### src/rtl/title_sequencer.sv
// Title-screen sequencer: scrolls the banner in, holds it, blinks the
// "press start" prompt, and on a debounced press scrolls the banner out
// and pulses game_start. Re-arms on game_over.
module title_sequencer #(
    parameter int unsigned SCREEN_H        = 480,
    parameter int unsigned TARGET_X        = 160,
    parameter int unsigned TARGET_Y        = 100,
    parameter int unsigned SCROLL_STEP     = 4,
    parameter int unsigned HOLD_FRAMES     = 60,
    parameter int unsigned BLINK_HALF      = 30,
    parameter int unsigned DEBOUNCE_FRAMES = 3
) (
    input  logic       clk,
    input  logic       rst_n,
    input  logic       frame_tick,
    input  logic       start_btn,
    input  logic       game_over,
    output logic [9:0] origin_x,
    output logic [9:0] origin_y,
    output logic       banner_en,
    output logic       prompt_en,
    output logic       game_start,
    output logic       in_title,
    output logic [2:0] state
);

    typedef enum logic [2:0] {
        ST_SCROLL = 3'd0,
        ST_HOLD   = 3'd1,
        ST_PROMPT = 3'd2,
        ST_EXIT   = 3'd3,
        ST_GAME   = 3'd4
    } state_e;

    localparam int HOLD_W  = $clog2(HOLD_FRAMES + 1);
    localparam int BLINK_W = $clog2(BLINK_HALF + 1);
    localparam int DEB_W   = $clog2(DEBOUNCE_FRAMES + 1);

    localparam logic [9:0]         SCREEN_Y  = 10'(SCREEN_H);
    localparam logic [9:0]         TGT_X     = 10'(TARGET_X);
    localparam logic [9:0]         TGT_Y     = 10'(TARGET_Y);
    localparam logic [9:0]         STEP      = 10'(SCROLL_STEP);
    localparam logic [9:0]         SNAP_Y    = 10'(TARGET_Y + SCROLL_STEP);
    localparam logic [HOLD_W-1:0]  HOLD_MAX  = HOLD_W'(HOLD_FRAMES);
    localparam logic [BLINK_W-1:0] BLINK_MAX = BLINK_W'(BLINK_HALF);
    localparam logic [DEB_W-1:0]   DEB_MAX   = DEB_W'(DEBOUNCE_FRAMES);

    state_e             state_q, state_d;
    logic [9:0]         y_q, y_d;
    logic               banner_q, banner_d;
    logic               prompt_q, prompt_d;
    logic               gs_q, gs_d;
    logic               in_title_q, in_title_d;
    logic [HOLD_W-1:0]  hold_q, hold_d;
    logic [BLINK_W-1:0] blink_q, blink_d;
    logic [DEB_W-1:0]   high_q, high_d;
    logic               armed_q, armed_d;
    logic               sync1_q, sync2_q;
    logic               press;

    // Two-flop synchronizer for the raw asynchronous button.
    // NOTE: sequential state uses non-blocking (<=) so every flop samples pre-edge values.
    always_ff @(posedge clk or negedge rst_n) begin
        if (!rst_n) begin
            sync1_q <= 1'b0;
            sync2_q <= 1'b0;
        end else begin
            sync1_q <= start_btn;
            sync2_q <= sync1_q;
        end
    end

    // Debouncer: per-frame sampling, one press per hold, re-armed by a low sample.
    // NOTE: every always_comb output gets a default first so no latch is inferred.
    always_comb begin
        high_d  = high_q;
        armed_d = armed_q;
        press   = 1'b0;
        if (frame_tick) begin
            if (!sync2_q) begin
                armed_d = 1'b1;
                high_d  = '0;
            end else begin
                if (high_q != DEB_MAX) high_d = high_q + 1'b1;
                if (armed_q && high_d == DEB_MAX) begin
                    press   = 1'b1;
                    armed_d = 1'b0;
                end
            end
        end
    end

    // Sequencer next-state and registered-output logic.
    always_comb begin
        state_d    = state_q;
        y_d        = y_q;
        banner_d   = banner_q;
        prompt_d   = prompt_q;
        gs_d       = 1'b0;
        in_title_d = in_title_q;
        hold_d     = hold_q;
        blink_d    = blink_q;
        unique case (state_q)
            ST_SCROLL, ST_HOLD: begin
                if (frame_tick) begin
                    if (press) begin
                        // Skip straight to the prompt; this press does not start the game.
                        y_d      = TGT_Y;
                        state_d  = ST_PROMPT;
                        prompt_d = 1'b1;
                        blink_d  = '0;
                    end else if (state_q == ST_SCROLL) begin
                        if (y_q <= SNAP_Y) begin
                            y_d     = TGT_Y;
                            state_d = ST_HOLD;
                            hold_d  = '0;
                        end else begin
                            y_d = y_q - STEP;
                        end
                    end else begin
                        hold_d = hold_q + 1'b1;
                        if (hold_d == HOLD_MAX) begin
                            state_d  = ST_PROMPT;
                            prompt_d = 1'b1;
                            blink_d  = '0;
                        end
                    end
                end
            end
            ST_PROMPT: begin
                if (frame_tick) begin
                    if (press) begin
                        state_d  = ST_EXIT;
                        prompt_d = 1'b0;
                    end else begin
                        blink_d = blink_q + 1'b1;
                        if (blink_d == BLINK_MAX) begin
                            blink_d  = '0;
                            prompt_d = ~prompt_q;
                        end
                    end
                end
            end
            ST_EXIT: begin
                if (frame_tick) begin
                    if (y_q == '0) begin
                        state_d    = ST_GAME;
                        banner_d   = 1'b0;
                        in_title_d = 1'b0;
                        gs_d       = 1'b1;
                    end else begin
                        y_d = (y_q < STEP) ? '0 : y_q - STEP;
                    end
                end
            end
            ST_GAME: begin
                // game_over acts on any cycle, not just frame ticks.
                if (game_over) begin
                    state_d    = ST_SCROLL;
                    y_d        = SCREEN_Y;
                    banner_d   = 1'b1;
                    in_title_d = 1'b1;
                end
            end
            default: state_d = ST_SCROLL;
        endcase
    end

    // State, counter and output registers.
    always_ff @(posedge clk or negedge rst_n) begin
        if (!rst_n) begin
            state_q    <= ST_SCROLL;
            y_q        <= SCREEN_Y;
            banner_q   <= 1'b1;
            prompt_q   <= 1'b0;
            gs_q       <= 1'b0;
            in_title_q <= 1'b1;
            hold_q     <= '0;
            blink_q    <= '0;
            high_q     <= '0;
            armed_q    <= 1'b0;
        end else begin
            state_q    <= state_d;
            y_q        <= y_d;
            banner_q   <= banner_d;
            prompt_q   <= prompt_d;
            gs_q       <= gs_d;
            in_title_q <= in_title_d;
            hold_q     <= hold_d;
            blink_q    <= blink_d;
            high_q     <= high_d;
            armed_q    <= armed_d;
        end
    end

    assign origin_x   = TGT_X;
    assign origin_y   = y_q;
    assign banner_en  = banner_q;
    assign prompt_en  = prompt_q;
    assign game_start = gs_q;
    assign in_title   = in_title_q;
    assign state      = state_q;

endmodule

### config.mk
export PLATFORM = ihp-sg13g2
export DESIGN_NAME = title_sequencer
export DESIGN_NICKNAME = d
export VERILOG_FILES = /design/src/rtl/title_sequencer.sv
export SDC_FILE = /design/constraint.sdc
export NUM_CORES = 1
export LEC_CHECK = 0
export ABC_CLOCK_PERIOD_IN_PS = 1700
export BUFFER_PORTS_ARGS = -buffer_cell sg13g2_buf_2
export CAP_MARGIN = 20
export CORE_MARGIN = 25
export CORE_UTILIZATION = 55
export CTS_BUF_LIST = sg13g2_buf_4 sg13g2_buf_8 sg13g2_buf_16
export CTS_CLUSTER_DIAMETER = 50
export DETAILED_ROUTE_END_ITERATION = 7
export GPL_ROUTABILITY_DRIVEN = 1
export PLACE_DENSITY_LB_ADDON = 0.15
export SKIP_CTS_REPAIR_TIMING = 1
export SLEW_MARGIN = 30
export SYNTH_ARGS = -nofsm -noshare
export SYNTH_HDL_FRONTEND = slang
export SYNTH_SLANG_ARGS = --single-unit
export TNS_END_PERCENT = 50
### constraint.sdc
create_clock -name clk -period 1.7 [get_ports clk]
set_clock_uncertainty 0.2 [all_clocks]
set_input_delay 0.34 -clock clk [delete_from_list [all_inputs] [get_ports clk]]
set_output_delay 0.34 -clock clk [all_outputs]
set_load 0.02 [all_outputs]
==> flow_metrics.py, run 1 <==
metrics = {
    "finish": {
        "final_nets": 283,
        "syn_to_final_growth_pct": 10.7,
        "layout-drive-gt1-share_pct": 11.9,
        "n_fill_cell": 328,
        "fin_cells": 278,
        "utilization_pct": 63.6,
        "stdcell_area_um2": 3740,
        "antenna_cells": 0,
    },
    "synth": {
        "synth_comb_area_leader": "simple AND/OR/NAND/NOR gates",
        "ys_ff_latch": 30,
        "synth_xor_area_share_pct": 0.430,
        "syn_area_per_cell_um2": 14.2,
        "netlist.area_leader.share_pct": 43.5,
        "yosys.area_share.simple_pct": 29.3,
        "synth_compound_area_share_pct": 18.2,
        "synthMuxAreaShare_pct": 0.537,
        "synth_cells": 238,
        "ys_types": 31,
        "yosysSeqAreaShare_pct": 43.5,
        "yosys_warnings": 1,
        "synth_area_leaders": "dfrbpq_1 44%, o21ai_1 7.0%, nand3_1 5.9%",
        "yosysTopAreaCell": "dfrbpq_1",
        "syn_area_um2": 3380,
    },
    "critical_path": {
        "crit_chain": "nand3b_1 -> nor2_1 -> a221oi_1 -> buf_2 -> o21ai_1 -> a22oi_1",
        "crit_path_end_kind": "flop",
        "rr_endpoint": "origin_y[8]$_DFFE_PN1P_",
        "crit_arrival_ns": 1.43,
        "rrSetupSlack_ns": 0.16,
        "r2r-start": "state[2]$_DFFE_PN0P_",
        "worstSetupStartpointType": "flop",
        "critical_path_class": "reg2reg",
        "rr_worst_depth": 6,
        "slowest_stage": "a221oi_1",
        "worstPathRequired_ns": 1.59,
        "crit_fanout": 8,
        "cpPeakStageDelay_ns": 0.37,
    },
    "clock_network": {
        "htreeDepth": 3,
        "cts_made_buffers": 9,
        "path_clk_slew_ns": 0.04,
        "clk_latency_ns": 0.22,
        "cts_tree": "built",
        "clk_path_buf_depth": 2,
        "cts-root-buf": "buf_4",
        "clkSinkCount": 30,
    },
    "placed_design": {
        "io_buffer_count": 19,
        "dp_slack_ns": 0.0966,
        "hpwl_um": 4850,
        "numPlacedInstances": 266,
        "place_congestion": 0.497,
        "placed_area_um2": 3580,
    },
    "timing": {
        "setup_ws_ns": 0.159,
        "whs_ns": -0.00151,
        "setup_violations": 0,
        "finalHoldViolations": 1,
        "drv_fanout": 0,
        "worst_slew_pin_slew_ns": 0.452,
        "max_freq_mhz": 649,
        "post-route-period-util_pct": 90.6,
        "fin_crit_ns": 1.54,
        "drv_slew": 0,
        "slew_headroom_pct": 82.0,
        "tns_ns": 0,
        "rsz0062_at_grt": "no",
    },
    "pwr": {
        "p_int_mw": 1.85,
        "seqPwrFrac_pct": 50.0,
        "switching_share_pct": 33.7,
        "irDropWorstVdd_mv": 5.95,
        "cellPowerDensity_nw_per_um2": 745,
        "p_leak_nw": 148,
        "p_total_mw": 2.79,
        "p_clk_share_pct": 13.0,
        "netSwitchingPower_uw": 938,
        "share_comb_of_total_power_pct": 37.0,
    },
    "detailed_routing": {
        "routedLengthmetal2_um": 3180,
        "drtIter0Drc": 133,
        "ant_nets": 0,
        "postRouteWirelength_um": 6220,
        "firstDrtPassIters": 4,
        "wl_metal4_um": 157,
        "dr_wl_metal3_um": 2870,
        "routedWlPerCell_um": 22.4,
        "vias": 1674,
        "drc_errors": 0,
        "vias_per_cell": 6.02,
    },
    "grt": {
        "antenna_found_initial": 0,
        "grt_max_degree": 9,
        "grt_pass1_vias": 1606,
        "grt.overflow.total": 0,
        "grtUsageTotal_pct": 5.43,
        "grt_pass1_wl_um": 9710,
    },
    "floorplanning": {
        "core_area_um2": 5880,
        "fp.dieW_um": 128,
        "die_area_um2": 16500,
        "ios": 32,
        "die_y_um": 128,
        "rows": 20,
        "initial_core_util_pct": 57.4,
        "taps": 0,
    },
    "run": {
        "drv_cap": 0,
    },
    "status": {
        "violations": "hold timing",
        "status": "finished with violations",
    },
    "min_path": {
        "hp-class": "reg2reg",
        "min_to": "sync2_q$_DFF_PN0_",
        "hp-start": "sync1_q$_DFF_PN0_",
        "holdPathStages": 0,
    },
}
[how the worst max path moves through the flow]
stage | startpoint | endpoint
after CTS | high_q[1]$_DFFE_PN0P_ | origin_y[8]$_DFFE_PN1P_
after floorplan | origin_y[2]$_DFFE_PN0P_ | origin_y[4]$_DFFE_PN0P_
after global routing | high_q[1]$_DFFE_PN0P_ | origin_y[8]$_DFFE_PN1P_
after global placement | frame_tick | origin_y[6]$_DFFE_PN1P_
final | state[2]$_DFFE_PN0P_ | origin_y[8]$_DFFE_PN1P_
after detailed placement | frame_tick | origin_y[6]$_DFFE_PN1P_
[flip-flops by register name, indices dropped and copies added, names as in the netlist]
register,count
sync2_q,1
sync1_q,1
hold_q,6
origin_y,8
armed_q,1
in_title,1
prompt_en,1
blink_q,5
state,3
high_q,2
game_start,1
[critical path: cells and delay by family, from the launching register on]
| family | cells | cell delay (ns) |
|---|---|---|
| AOI/OAI and AO/OA | 3 | 0.50 |
| buffers and inverters | 1 | 0.21 |
| DFF | 1 | 0.25 |
| and+or+nand+nor | 2 | 0.23 |
[logic make-up (layout without fill, tap and decap cells)]
logic type      count (synthesis)  count (layout)
compound gates                 59              59
xor+xnor                        1               1
buf+inv                        34              64
flops                          30              30
mux                             1               1
other cells                     2              12
simple gates                  111             111
[cell usage in the layout, fill, tap and decap left out, drive strengths merged]
cell type,count
and4,3
a221oi,4
nand3,22
and2,7
inv,17
nand3b,3
nand4,5
dlygate4sd3,1
nor4,1
mux2,1
a21o,14
tielo,10
xnor2,1
or2,2
o21ai,26
dfrbpq,30
nand2b,11
nor3,6
a22oi,4
tiehi,2
a21oi,11
nor2,22
nand2,18
and3,2
buf,46
nor2b,9
[metal layers]
| metal | up-vias | share of wire (%) | global-route usage [%] |
|---|---|---|---|
| Metal5 | - | 0.14 | 0 |
| Metal4 | 2 | 2.5 | 0 |
| Metal3 | 34 | 46 | 8.83 |
| Metal2 | 733 | 51 | 13.4 |
| Metal1 | 905 | - | - |
[synth_stat cells (all sizes together)]
cell / n
nand3: 22
and3: 2
nor2b: 9
xnor2: 1
a22oi: 4
a21oi: 11
dfrbpq: 30
and2: 7
or2: 2
a221oi: 4
nor4: 1
a21o: 14
tiehi: 1
mux2: 1
buf: 19
nand3b: 3
o21ai: 26
tielo: 1
inv: 15
nand2b: 11
nor3: 6
nand2: 18
nand4: 5
and4: 3
nor2: 22
[layout make-up]
cell class                      instances  area [um2]  share of cell area, %
Clock buffer                            9         131                   3.49
Clock inverter                          2        10.9                  0.291
Inverter                               15        81.6                   2.18
Multi-Input combinational cell        172        1640                   43.8
Sequential cell                        30        1470                   39.3
Tie cell                               12        87.1                   2.33
Timing Repair Buffer                   38         321                   8.59
[power groups by stage]
stage               clock [mW]  sequential [mW]  combinational [mW]
floorplan                    0             1.40               0.737
global placement             0             1.40                1.01
detailed placement           0             1.40                1.03
CTS                      0.375             1.39                1.03
global route             0.406             1.42                1.15
finish                   0.363             1.39                1.03
No activity file was read; power rests on OpenSTA's default activity.
==> run 2: changes to the inputs <==
--- a/config.mk
+++ b/config.mk
@@ -15,6 +15,7 @@
 export DETAILED_ROUTE_END_ITERATION = 7
 export GPL_ROUTABILITY_DRIVEN = 1
 export PLACE_DENSITY_LB_ADDON = 0.15
+export SETUP_SLACK_MARGIN = 0.3
 export SKIP_CTS_REPAIR_TIMING = 1
 export SLEW_MARGIN = 30
 export SYNTH_ARGS = -nofsm -noshare
==> flow_metrics.py, run 2 (synthesis gave the netlist of run 1 again) <==
metrics = {
    "grt": {
        "grt_max_degree": 9,
        "antenna_found_initial": 0,
        "grtUsageTotal_pct": 5.43,
        "grt_pass1_wl_um": 9710,
        "grt_pass1_vias": 1606,
        "grt.overflow.total": 0,
    },
    "floorplanning": {
        "core_area_um2": 5880,
        "ios": 32,
        "die_y_um": 128,
        "initial_core_util_pct": 57.4,
        "fp.dieW_um": 128,
        "taps": 0,
        "rows": 20,
        "die_area_um2": 16500,
    },
    "pwr": {
        "p_leak_nw": 145,
        "cellPowerDensity_nw_per_um2": 745,
        "irDropWorstVdd_mv": 7.83,
    },
    "finish": {
        "fin_cells": 285,
        "antenna_cells": 0,
        "largest_register_ffs": 8,
        "final_cell_mix": "26 x o21ai_1, 25 x buf_2, 23 x dfrbpq_1",
        "utilization_pct": 65.5,
        "syn_to_final_growth_pct": 14.1,
        "layout-drive-gt1-share_pct": 18.2,
        "final_nets": 290,
        "final_common_cell": "o21ai_1",
    },
    "critical_path": {
        "rrSetupSlack_ns": 0.36,
        "crit_path_end_kind": "flop",
        "rr_endpoint": "origin_y[8]$_DFFE_PN1P_",
        "crit_arrival_ns": 1.24,
        "worstSetupStartpointType": "flop",
        "rr_worst_depth": 7,
        "crit_fanout": 8,
        "r2r-start": "sync2_q$_DFF_PN0_",
        "critical_path_class": "reg2reg",
        "worstPathRequired_ns": 1.59,
    },
    "min_path": {
        "hp-start": "sync1_q$_DFF_PN0_",
        "holdPathStages": 0,
        "hp-class": "reg2reg",
        "min_to": "sync2_q$_DFF_PN0_",
    },
    "detailed_routing": {
        "postRouteWirelength_um": 6490,
        "drtIter0Drc": 150,
        "vias_per_cell": 5.94,
        "routedWlPerCell_um": 22.8,
        "ant_nets": 0,
        "vias": 1694,
        "firstDrtPassIters": 4,
        "drc_errors": 0,
    },
    "clock_network": {
        "path_clk_slew_ns": 0.04,
        "htreeDepth": 3,
        "cts_tree": "built",
        "cts_made_buffers": 9,
        "clkSinkCount": 30,
        "clk_path_buf_depth": 2,
        "clk_latency_ns": 0.22,
        "cts-root-buf": "buf_4",
    },
    "status": {
        "status": "finished with violations",
        "violations": "hold timing",
    },
    "timing": {
        "setup_violations": 0,
        "drv_fanout": 0,
        "fin_crit_ns": 1.34,
        "finalHoldViolations": 1,
        "worst_slew_pin_slew_ns": 0.242,
        "drv_slew": 0,
        "slew_headroom_pct": 90.3,
        "whs_ns": -0.000640,
        "post-route-period-util_pct": 79.1,
        "max_freq_mhz": 744,
        "rsz0062_at_grt": "yes",
        "tns_ns": 0,
    },
    "run": {
        "drv_cap": 0,
    },
    "placed_design": {
        "hpwl_um": 4850,
        "numPlacedInstances": 266,
        "place_congestion": 0.497,
        "io_buffer_count": 19,
    },
}
## run 2: layout make-up
| class | count | area (um2) |
|---|---|---|
| Clock buffer | 9 | 131 |
| Clock inverter | 2 | 10.9 |
| Fill cell | 316 | 2030 |
| Inverter | 15 | 81.6 |
| Multi-Input combinational cell | 172 | 1670 |
| Sequential cell | 30 | 1480 |
| Tie cell | 12 | 87.1 |
| Timing Repair Buffer | 45 | 388 |
## run 2: how the worst max path moves through the flow
stage,start,end,slack (ns),cells after the start
after floorplan,origin_y[2]$_DFFE_PN0P_,origin_y[4]$_DFFE_PN0P_,0.31,6
after CTS,high_q[1]$_DFFE_PN0P_,origin_y[8]$_DFFE_PN1P_,0.20,6
final,sync2_q$_DFF_PN0_,origin_y[8]$_DFFE_PN1P_,0.36,7
after global placement,frame_tick,origin_y[6]$_DFFE_PN1P_,0.11,7
after global routing,origin_y[3]$_DFFE_PN0P_,state[1]$_DFFE_PN0P_,0.27,6
after detailed placement,frame_tick,origin_y[6]$_DFFE_PN1P_,0.1,7
## run 2: worst max-delay path: stages (launching register included)
cell and delay (ns):
dfrbpq_1 0.22, and3_2 0.16, nand2_2 0.09, a221oi_1 0.16
buf_2 0.13, buf_2 0.12, o21ai_1 0.06, a22oi_1 0.07
## run 2: per-layer routing
layer,GRT usage [%],routed length (um)
Metal2,13.4,3320
Metal5,0,8
Metal4,0,228
Metal3,8.83,2930
## run 2: where the power goes
part / total, mW / switching [mW] / internal, mW
logic: 1.09 / 0.627 / 0.463
registers: 1.41 / 0.163 / 1.25
clock network: 0.368 / 0.171 / 0.197
## run 2: through the flow
stage | hold slack [ns] | instance area [um2] | setup slack, ns | power [mW]
after global routing | 0.00513 | 3850 | 0.267 | 3.06
after floorplan | -0.0164 | 3450 | 0.312 | 2.14
after global placement | -0.0155 | 3580 | 0.109 | 2.41
after detailed placement | -0.00982 | 3580 | 0.0966 | 2.43
after CTS | -0.00567 | 3720 | 0.195 | 2.80
final | -0.000640 | 3850 | 0.355 | 2.87
==> run 3: changes to the inputs <==
--- a/config.mk
+++ b/config.mk
@@ -5,7 +5,8 @@
 export SDC_FILE = /design/constraint.sdc
 export NUM_CORES = 1
 export LEC_CHECK = 0
-export ABC_CLOCK_PERIOD_IN_PS = 1700
+export ABC_AREA = 1
+export ABC_CLOCK_PERIOD_IN_PS = 1300
 export BUFFER_PORTS_ARGS = -buffer_cell sg13g2_buf_2
 export CAP_MARGIN = 20
 export CORE_MARGIN = 25
==> constraint.sdc (replaced) <==
create_clock -name clk -period 1.3 [get_ports clk]
set_clock_uncertainty 0.2 [all_clocks]
set_input_delay 0.26 -clock clk [delete_from_list [all_inputs] [get_ports clk]]
set_output_delay 0.26 -clock clk [all_outputs]
set_load 0.02 [all_outputs]
==> flow_metrics.py, run 3 <==
metrics = {
    "status": {
        "status": "completed",
    },
    "timing": {
        "setup_ws_ns": 0.0428,
        "drv_fanout": 0,
        "worst_slew_pin_slew_ns": 0.216,
        "post-route-period-util_pct": 96.7,
        "slew_headroom_pct": 91.4,
        "setup_violations": 0,
        "fin_crit_ns": 1.26,
        "drv_slew": 0,
        "max_freq_mhz": 795,
        "rsz0062_at_grt": "yes",
        "tns_ns": 0,
        "finalHoldViolations": 0,
    },
    "grt": {
        "grt_pass1_vias": 1717,
        "antenna_found_initial": 0,
        "grt_max_degree": 9,
        "grt.overflow.total": 0,
        "grt_pass1_wl_um": 10000,
        "grtUsageTotal_pct": 5.57,
    },
    "critical_path": {
        "crit_arrival_ns": 1.16,
        "crit_path_end_kind": "flop",
        "slowest_stage": "dfrbpq_2",
        "cpPeakStageDelay_ns": 0.23,
        "critical_path_class": "reg2reg",
        "crit_buf_inv": 2,
        "crit_fanout": 8,
        "worstSetupStartpointType": "flop",
        "cpLargestDelayFamily": "simple AND/OR/NAND/NOR gates",
        "cpMostUsedCell": "nand2_1",
        "crit_chain": "nor2_2 -> buf_1 -> nand2_1 -> nor2b_1 -> nand2_1 -> nor2_2 -> buf_8 -> nand3_1 -> nand2_1",
        "worstPathRequired_ns": 1.20,
    },
    "clock_network": {
        "clkSinkCount": 30,
        "cts_made_buffers": 9,
        "htreeDepth": 3,
        "cts-root-buf": "buf_4",
        "clk_latency_ns": 0.22,
        "clk_path_buf_depth": 2,
        "path_clk_slew_ns": 0.04,
        "cts_tree": "built",
    },
    "synth": {
        "ys_types": 22,
        "synth_area_leaders": "dfrbpq_1 44%, nand2_1 17%, nor2_1 7.2%",
        "synth_cells": 261,
        "yosysSeqAreaShare_pct": 44.1,
        "yosys_warnings": 1,
        "synth-main-ff-cell": "dfrbpq_1",
        "yosysMostFrequentCell": "nand2_1",
        "netlist.area_leader.share_pct": 44.1,
        "synth_common_cells": "76 x nand2_1, 33 x nor2_1, 30 x dfrbpq_1",
        "ys_ff_latch": 30,
        "syn_area_um2": 3330,
        "yosysTopAreaCell": "dfrbpq_1",
        "syn_area_per_cell_um2": 12.8,
    },
    "detailed_routing": {
        "drtIter0Drc": 164,
        "dr_wl_metal3_um": 2580,
        "top_layer_used": "Metal5",
        "drc_errors": 0,
        "vias": 1867,
        "ant_nets": 0,
        "vias_per_cell": 5.22,
        "wl_metal4_um": 214,
        "routedLengthmetal2_um": 4150,
        "postRouteWirelength_um": 6960,
        "routedWlPerCell_um": 19.4,
        "firstDrtPassIters": 4,
    },
    "run": {
        "drv_cap": 0,
    },
    "floorplanning": {
        "rows": 20,
        "die_area_um2": 16300,
        "initial_core_util_pct": 57.1,
        "die_y_um": 128,
        "core_area_um2": 5840,
        "fp.dieW_um": 128,
        "ios": 32,
        "taps": 0,
    },
    "pwr": {
        "p_leak_nw": 121,
        "irDropWorstVdd_mv": 19.1,
        "p_total_mw": 4.26,
        "cellPowerDensity_nw_per_um2": 976,
    },
    "finish": {
        "antenna_cells": 0,
        "layout-drive-gt1-share_pct": 26.0,
        "stdcell_area_um2": 4370,
        "final_cell_mix": "64 x nand2_1, 58 x buf_1, 24 x inv_1",
        "fin_cells": 358,
        "syn_to_final_growth_pct": 30.9,
        "largest_register_ffs": 8,
        "final_nets": 360,
        "final_common_cell": "nand2_1",
    },
    "min_path": {
        "hp-class": "reg2reg",
    },
    "placed_design": {
        "placed_area_um2": 3810,
        "dp_slack_ns": -0.0292,
        "place_congestion": 0.480,
        "hpwl_um": 4980,
        "numPlacedInstances": 318,
        "io_buffer_count": 19,
    },
}
run 3: changes by cell type after synthesis, moves of 3 or more:
cell      previous run  this run
nand2_1             17        76
o21ai_1             26         9
a21o_1              14         0
nor2_1              21        33
inv_1               15        23
xnor2_1              1         9
and2_1               7         0
nand2b_1            11         4
a221oi_1             4         0
a22oi_1              4         0
and4_1               3         0
inv_2                0         3
nand3b_1             3         0
run 3: layout make-up:
cell class / instances / area, um2
Clock inverter: 5 / 27.2
Fill cell: 262 / 1480
Sequential cell: 30 / 1490
Multi-Input combinational cell: 187 / 1700
Tie cell: 12 / 87.1
Clock buffer: 9 / 131
Inverter: 27 / 165
Timing Repair Buffer: 88 / 760
run 3: power by group:
part | internal (mW) | total [mW] | switching, mW
clock | 0.264 | 0.496 | 0.231
combinational | 0.829 | 1.93 | 1.10
sequential | 1.67 | 1.83 | 0.167
total | 2.76 | 4.26 | 1.50
run 3: stage by stage:
| stage | util, % | hold WS [ns] |
|---|---|---|
| 6_report | 74.7 | 0.00363 |
| 2_1_floorplan | - | -0.0164 |
| 5_1_grt | 74.7 | 0.00869 |
| 3_5_place_dp | 65.2 | -0.00799 |
| 3_3_place_gp | 65.2 | -0.0150 |
| 4_1_cts | 67.9 | -0.0787 |
run 3: worst register-to-register path: cells and delay by family, from the launching register on:
| kind | cells | stage delay [ns] |
|---|---|---|
| and+or+nand+nor | 7 | 0.53 |
| buffers and inverters | 2 | 0.18 |
| DFF | 1 | 0.23 |
run 3: metal layers:
metal	up-vias	GRT usage (%)
Metal4	2	0
Metal1	1012	-
Metal2	803	14.9
Metal5	-	0
Metal3	50	8.18
run 3: worst paths after layout:
check                                     endpoint  cells past startpoint  slack [ns]                 start
setup / recovery           origin_y[8]$_DFFE_PN1P_                      9        0.04  state[2]$_DFFE_PN0P_
hold / removal                   sync2_q$_DFF_PN0_                      0       0.004     sync1_q$_DFF_PN0_
setup reg to reg           origin_y[8]$_DFFE_PN1P_                      9        0.04  state[2]$_DFFE_PN0P_
hold reg to reg                  sync2_q$_DFF_PN0_                      0       0.004     sync1_q$_DFF_PN0_
max in group asynchronous      armed_q$_DFFE_PN0P_                      2        0.54                 rst_n
min in group asynchronous    hold_q[5]$_DFFE_PN0P_                      1        0.07                 rst_n
run 3: kinds of logic (layout without fill, tap and decap cells):
logic type / Yosys count / in the layout / share of synthesized area [%]
other: 2 / 12 / 0.435
and+or+nand+nor: 157 / 157 / 37.5
AOI/OAI and AO/OA: 20 / 20 / 5.44
buffers and inverters: 42 / 129 / 8.22
xor gates and xnor gates: 10 / 10 / 4.35
DFF: 30 / 30 / 44.1
